$ cat config.mk
export PLATFORM = ihp-sg13g2
export DESIGN_NAME = output_byte
export DESIGN_NICKNAME = d
export VERILOG_FILES = /design/src/rtl/des_pkg.sv /design/src/rtl/output_byte.sv
export SDC_FILE = /design/constraint.sdc
export NUM_CORES = 1
export LEC_CHECK = 0
export ABC_CLOCK_PERIOD_IN_PS = 1700
export BUFFER_PORTS_ARGS = -buffer_cell sg13g2_buf_2
export CORE_MARGIN = 25
export CORE_UTILIZATION = 33
export CTS_CLUSTER_SIZE = 8
export DETAILED_ROUTE_END_ITERATION = 6
export SETUP_SLACK_MARGIN = 0.3
export SKIP_CTS_REPAIR_TIMING = 1
export SLEW_MARGIN = 40
export SYNTH_ARGS = -nofsm -noshare
export SYNTH_HDL_FRONTEND = slang
export SYNTH_SLANG_ARGS = --single-unit
$ cat constraint.sdc
create_clock -name clk -period 1.7 [get_ports clk]
set_clock_uncertainty 0.15 [all_clocks]
set_input_delay 0.255 -clock clk [delete_from_list [all_inputs] [get_ports clk]]
set_output_delay 0.255 -clock clk [all_outputs]
set_load 0.02 [all_outputs]
$ cat src/rtl/des_pkg.sv
// Constants and state encoding shared by the 3DES byte collector and serializer.
package des_pkg;

    localparam int BLOCK_W = 64;
    localparam int BYTE_W  = 8;
    localparam int NBYTES  = 8;

    typedef enum logic {
        IDLE,
        SEND
    } state_t;

endpackage

$ cat src/rtl/output_byte.sv
// Serializes 64-bit 3DES result blocks into bytes, MSB byte first, towards I2C or SRAM.
// A holding register lets the next block be accepted while the current one drains.
module output_byte #(
    parameter int NBYTES = 8,
    parameter int BYTE_W = 8
) (
    input  logic                       clk,
    input  logic                       nrst,
    input  logic                       dir_sel,
    input  logic [NBYTES*BYTE_W-1:0]   block_in,
    input  logic                       block_valid,
    output logic                       block_accept,
    output logic [BYTE_W-1:0]          to_i2c,
    output logic [BYTE_W-1:0]          to_sram,
    output logic                       i2c_valid,
    output logic                       sram_valid,
    input  logic                       byte_ack,
    output logic                       busy,
    output logic                       block_done
);
    import des_pkg::*;

    localparam int BLOCK_W = NBYTES * BYTE_W;
    localparam int CNT_W   = $clog2(NBYTES);

    logic [BLOCK_W-1:0] r_hold;
    logic [BLOCK_W-1:0] r_shift;
    logic               r_hold_full;
    logic [CNT_W-1:0]   r_cnt;
    logic               r_dir;
    logic               r_block_done;
    state_t             r_state;
    state_t             w_state_nxt;

    logic               w_accept;
    logic               w_last;
    logic               w_load;
    logic               w_shift_en;
    logic               w_done;
    logic               w_send;
    logic [BYTE_W-1:0]  w_byte;

    assign w_accept = block_valid & ~r_hold_full;
    assign w_last   = (r_cnt == CNT_W'(NBYTES - 1));

    // NOTE: every signal gets a default first so no path can infer a latch.
    always_comb begin
        w_state_nxt = r_state;
        w_load      = 1'b0;
        w_shift_en  = 1'b0;
        w_done      = 1'b0;
        case (r_state)
            IDLE: begin
                if (r_hold_full) begin
                    w_load      = 1'b1;
                    w_state_nxt = SEND;
                end
            end
            SEND: begin
                if (byte_ack) begin
                    if (!w_last) begin
                        w_shift_en = 1'b1;
                    end else begin
                        w_done = 1'b1;
                        // A waiting block reloads here so its first byte follows without a gap.
                        if (r_hold_full) w_load = 1'b1;
                        else             w_state_nxt = IDLE;
                    end
                end
            end
            default: w_state_nxt = IDLE;
        endcase
    end

    // NOTE: non-blocking assignments so every register samples pre-edge values.
    always_ff @(posedge clk or negedge nrst) begin
        if (!nrst) begin
            // NOTE: data registers are cleared too, so a reset leaves no stale block behind.
            r_state      <= IDLE;
            r_hold       <= '0;
            r_shift      <= '0;
            r_hold_full  <= 1'b0;
            r_cnt        <= '0;
            r_dir        <= 1'b0;
            r_block_done <= 1'b0;
        end else begin
            r_state      <= w_state_nxt;
            r_block_done <= w_done;
            if (w_accept) begin
                r_hold      <= block_in;
                r_hold_full <= 1'b1;
            end else if (w_load) begin
                r_hold_full <= 1'b0;
            end
            if (w_load) begin
                r_shift <= r_hold;
                r_dir   <= dir_sel;
                r_cnt   <= '0;
            end else if (w_shift_en) begin
                r_shift <= r_shift << BYTE_W;
                r_cnt   <= r_cnt + CNT_W'(1);
            end
        end
    end

    assign w_send = (r_state == SEND);
    assign w_byte = r_shift[BLOCK_W-1 -: BYTE_W];

    assign block_accept = ~r_hold_full;
    assign busy         = w_send | r_hold_full;
    assign block_done   = r_block_done;
    assign i2c_valid    = w_send & ~r_dir;
    assign sram_valid   = w_send & r_dir;
    assign to_i2c       = (w_send && !r_dir) ? w_byte : '0;
    assign to_sram      = (w_send &&  r_dir) ? w_byte : '0;

endmodule

# After elaboration in Yosys (flattened, before gate mapping)
# Cells that the tools add are included.
# op_classes
addsub,1
eq_ne,1
mux,21
bitwise_logic,7
reduce_logical,5
# ops
cell,count
64-bit 2-to-1 mux,2
8-bit 2-to-1 mux,2
1-bit 2-to-1 mux,13
3-bit 2-to-1 mux,2
1-bit one-hot mux with 2 select lines,2
2-bit nonzero test,2
3-bit by 1-bit adder with 3-bit output (second input constant),1
1-bit AND,3
3-bit equality test (second input constant),1
1-bit NOT,3
1-bit logical AND,2
1-bit zero test,1
1-bit bitwise OR,1
# word_totals
register_bits,135
input_bits,69
out_inout_bits,21

# Longest topological paths before layout
# depth
depth_word,6
depth_mapped,7
depth_no_buf,3

# Worst setup path before layout
# OpenSTA, ideal clock, no wires.
# synth_timing
path_kind,in2reg
start,in byte_ack
end,reg r_dir
setup_ps,122
t_arrival_ps,919
required_ps,1428
path_slack_ps,508
path_stages,5
n_path_buf,2
path_cell_list,buf_2 nand4_1 a21oi_2 buf_4 mux2_1
# synth_via
elab_chain_len,2
# synth_lines
item,line_no,rtl
from (decl),output_byte.sv:17,"input logic byte_ack,"
1-bit 2-to-1 mux,output_byte.sv:60,if (byte_ack) begin
1-bit one-hot mux with 2 select lines,output_byte.sv:52,case (r_state)
to (signal assigned),output_byte.sv:97,r_dir <= dir_sel;
to (decl),output_byte.sv:30,logic r_dir;
# Every way passes these cells.
# A chain may end at the register's enable or synchronous reset.

# Final worst setup path
# layout_timing
start,reg r_state
end,out to_i2c[2]
# layout_via
elab_chain_len,2
# layout_lines
item,line_no,rtl
from (decl),output_byte.sv:32,state_t r_state;
from (signal assigned),output_byte.sv:87,r_state <= w_state_nxt;
1-bit logical AND,output_byte.sv:114,assign to_i2c = (w_send && !r_dir) ? w_byte : '0;
8-bit 2-to-1 mux,output_byte.sv:114,
to (decl),output_byte.sv:13,"output logic [BYTE_W-1:0] to_i2c,"
# Every way passes these cells.

==> impl_metrics.toml <==
[cells_and_area]
final_nets = 862
n_antenna_cell = 0
stdcell_area_mm2 = 0.01479
stdcell_count = 798
drive_above_1_share = 0.2155
area_delta_synth_final_pct = 35.61

[pwr]
p_per_area_mw_per_mm2 = 909.4
totalPowerFinal_mw = 13.45
irDropWorstVdd_mv = 9.476
power.leakage_nw = 1216

[detailed_routing]
avgViaCountPerCell = 5.589
wl_um = 21440
antenna_left = 0
drt-initial-drc-count = 218
vias = 4460
dr.pass1.iters = 6
drc = 0
wire_per_inst_um = 26.86

[clocking]
cts_buffers = 49
tritoncts = "built"
clock_latency_ns = 0.37
cts.sink_count = 135
cts-htree-levels = 5
cts_buffer_depth = 3
path_clk_slew_ns = 0.02
clock-root-buffer = "buf_8"

[global_routing]
antenna_found_initial = 0
grt_first_pass_wirelength_um = 31770
grt_pass1_vias = 4672
grt_use_total = 0.05172
grt_max_degree = 17
overflow = 0

[worst_setup_path]
cp.arrival_ns = 1.00
crit_type = "reg2out"
path_cells = "inv_2, buf_8, nor3_1, buf_2"
cp_slowest_stage_delay_ns = 0.19
crit_fanout = 8
end_kind = "primary output"
critPathLaunchType = "flop"
crit_buf_inv = 3
slowest_stage = "dfrbpq_2"
cp_top_family = "buffers and inverters"
worstPathRequired_ns = 1.29

[timing]
setup_ws_ns = 0.2996
max_slew_margin = 0.9093
period_share = 0.8238
finalHoldViolations = 0
holdWs_ns = 0.05658
worstMarginPinSlew_ns = 0.2275
max_freq_mhz = 714.1
final-setup-viol-count = 0
slew_violations = 0
drv_fanout = 1
layout_min_cycle_time_ns = 1.400
rsz0062_at_grt = "true"

[synthesis]
avgSynthCellArea_um2 = 20.31
ys_seq_area_frac = 0.6063
netlist_top_cells_count = "dfrbpq_1 (135), inv_1 (124), mux2_1 (74), nor3_1 (66), a221oi_1 (56)"
ys.warnings.count = 1
ys_top_cells_by_area = "dfrbpq_1 (61%), mux2_1 (12%), a221oi_1 (7.5%), inv_1 (6.2%), nor3_1 (5.5%)"
synth_top_area_share = 0.6063
synth_cell_types = 23
synth.net_count = 606
yosysMostFrequentCell = "dfrbpq_1"
synth_flop_cell = "dfrbpq_1"
yosys.area.top_type = "dfrbpq_1"
synth-seq-cells = 135
synth_area_mm2 = 0.01091
syn_inst = 537

[floorplanning]
dieWidth_um = 231.8
tap_cells = 0
die_area_mm2 = 0.05374
coreArea_mm2 = 0.03215
io_pins = 90
rows = 47
initial_core_util = 0.3393
die_h_um = 231.8

[placement]
dp.cells = 673
post-place-ws_ns = 0.2736
hpwl_um = 15930
port_buffers = 89
placed_cell_area_mm2 = 0.01194
gp_congestion = 0.4984

[job]
maxCapViolations = 0

[min_path]
hold_class = "in2reg"

[status]
status = "complete, but fails checks"
violations = "fanout limit"
[stage by stage]
step           TNS (ns)    util
6_report              0  0.4601
5_1_grt               0  0.4601
4_1_cts        -0.01363  0.4194
3_5_place_dp          0  0.3714
3_3_place_gp          0  0.3714
2_1_floorplan         0       -
[worst register-to-register path, stage by stage, from the launching register on]
cell	delay (ns)
dfrbpq_2	0.19
buf_1	0.15
buf_2	0.14
a21oi_2	0.08
buf_8	0.10
buf_2	0.10
buf_1	0.13
a221oi_1	0.14
[report_power, final]
| group | switching [mW] | internal [mW] | total [mW] |
|---|---|---|---|
| clock network | 1.13 | 2.80 | 3.93 |
| logic | 1.24 | 1.51 | 2.74 |
| registers | 0.518 | 6.26 | 6.78 |
| total | 2.88 | 10.6 | 13.5 |
[state kept, by name, summed over array words and instances, names as in the netlist]
signal / cells
r_dir: 1
r_state: 1
r_hold: 64
block_done: 1
r_hold_full: 1
r_shift: 64
r_cnt: 3
[cells by family (layout without fill, tap and decap cells)]
logic type | after synthesis | count (layout) | synth area share
AOI/OAI and AO/OA | 72 | 72 | 0.08866
xor gates and xnor gates | 1 | 1 | 0.001331
buffers and inverters | 165 | 426 | 0.1051
DFF | 135 | 135 | 0.6063
muxes | 74 | 74 | 0.1231
and+or+nand+nor | 90 | 90 | 0.07552
[routing by layer]
| layer | global-route usage | part of all wire | wire length [um] |
|---|---|---|---|
| Metal2 | 0.1251 | 0.55 | 11710 |
| Metal5 | 0 | 0 | 0 |
| Metal4 | 0.0007208 | 0.019 | 406 |
| Metal3 | 0.08513 | 0.43 | 9319 |
[cell type report]
class                   count  area (um2)
flip-flops and latches    135        6617
repair buffers            246        2767
clock inverters             7       38.10
clock buffers              49        1504
fillers                  1812       17360
multi-input cells         237        3190
inverters                 124       676.8
[cell usage in the layout, fill, tap and decap left out, types with 10 or more instances in the layout]
| master | count |
|---|---|
| mux2_1 | 74 |
| a221oi_1 | 56 |
| dfrbpq_1 | 133 |
| buf_8 | 44 |
| buf_16 | 16 |
| buf_1 | 67 |
| buf_2 | 99 |
| a21oi_1 | 10 |
| nor3_1 | 61 |
| inv_1 | 130 |
| dlygate4sd3_1 | 67 |
[worst paths after layout]
check / slack [ns] / end / startpoint / depth (start not counted)
worst max-delay path: 0.30 / to_i2c[2] / r_state$_DFF_PN0_ / 4
worst min-delay path: 0.06 / r_cnt[1]$_DFFE_PN0P_ / byte_ack / 4
worst max register to register: 0.39 / r_shift[44]$_DFFE_PN0P_ / r_state$_DFF_PN0_ / 7
worst min register to register: 0.15 / r_shift[47]$_DFFE_PN0P_ / r_hold[47]$_DFFE_PN0P_ / 2
max in group asynchronous: 0.95 / r_hold[21]$_DFFE_PN0P_ / nrst / 3
min in group asynchronous: 0.12 / r_shift[38]$_DFFE_PN0P_ / nrst / 2
(Power assumes the default switching activity.)
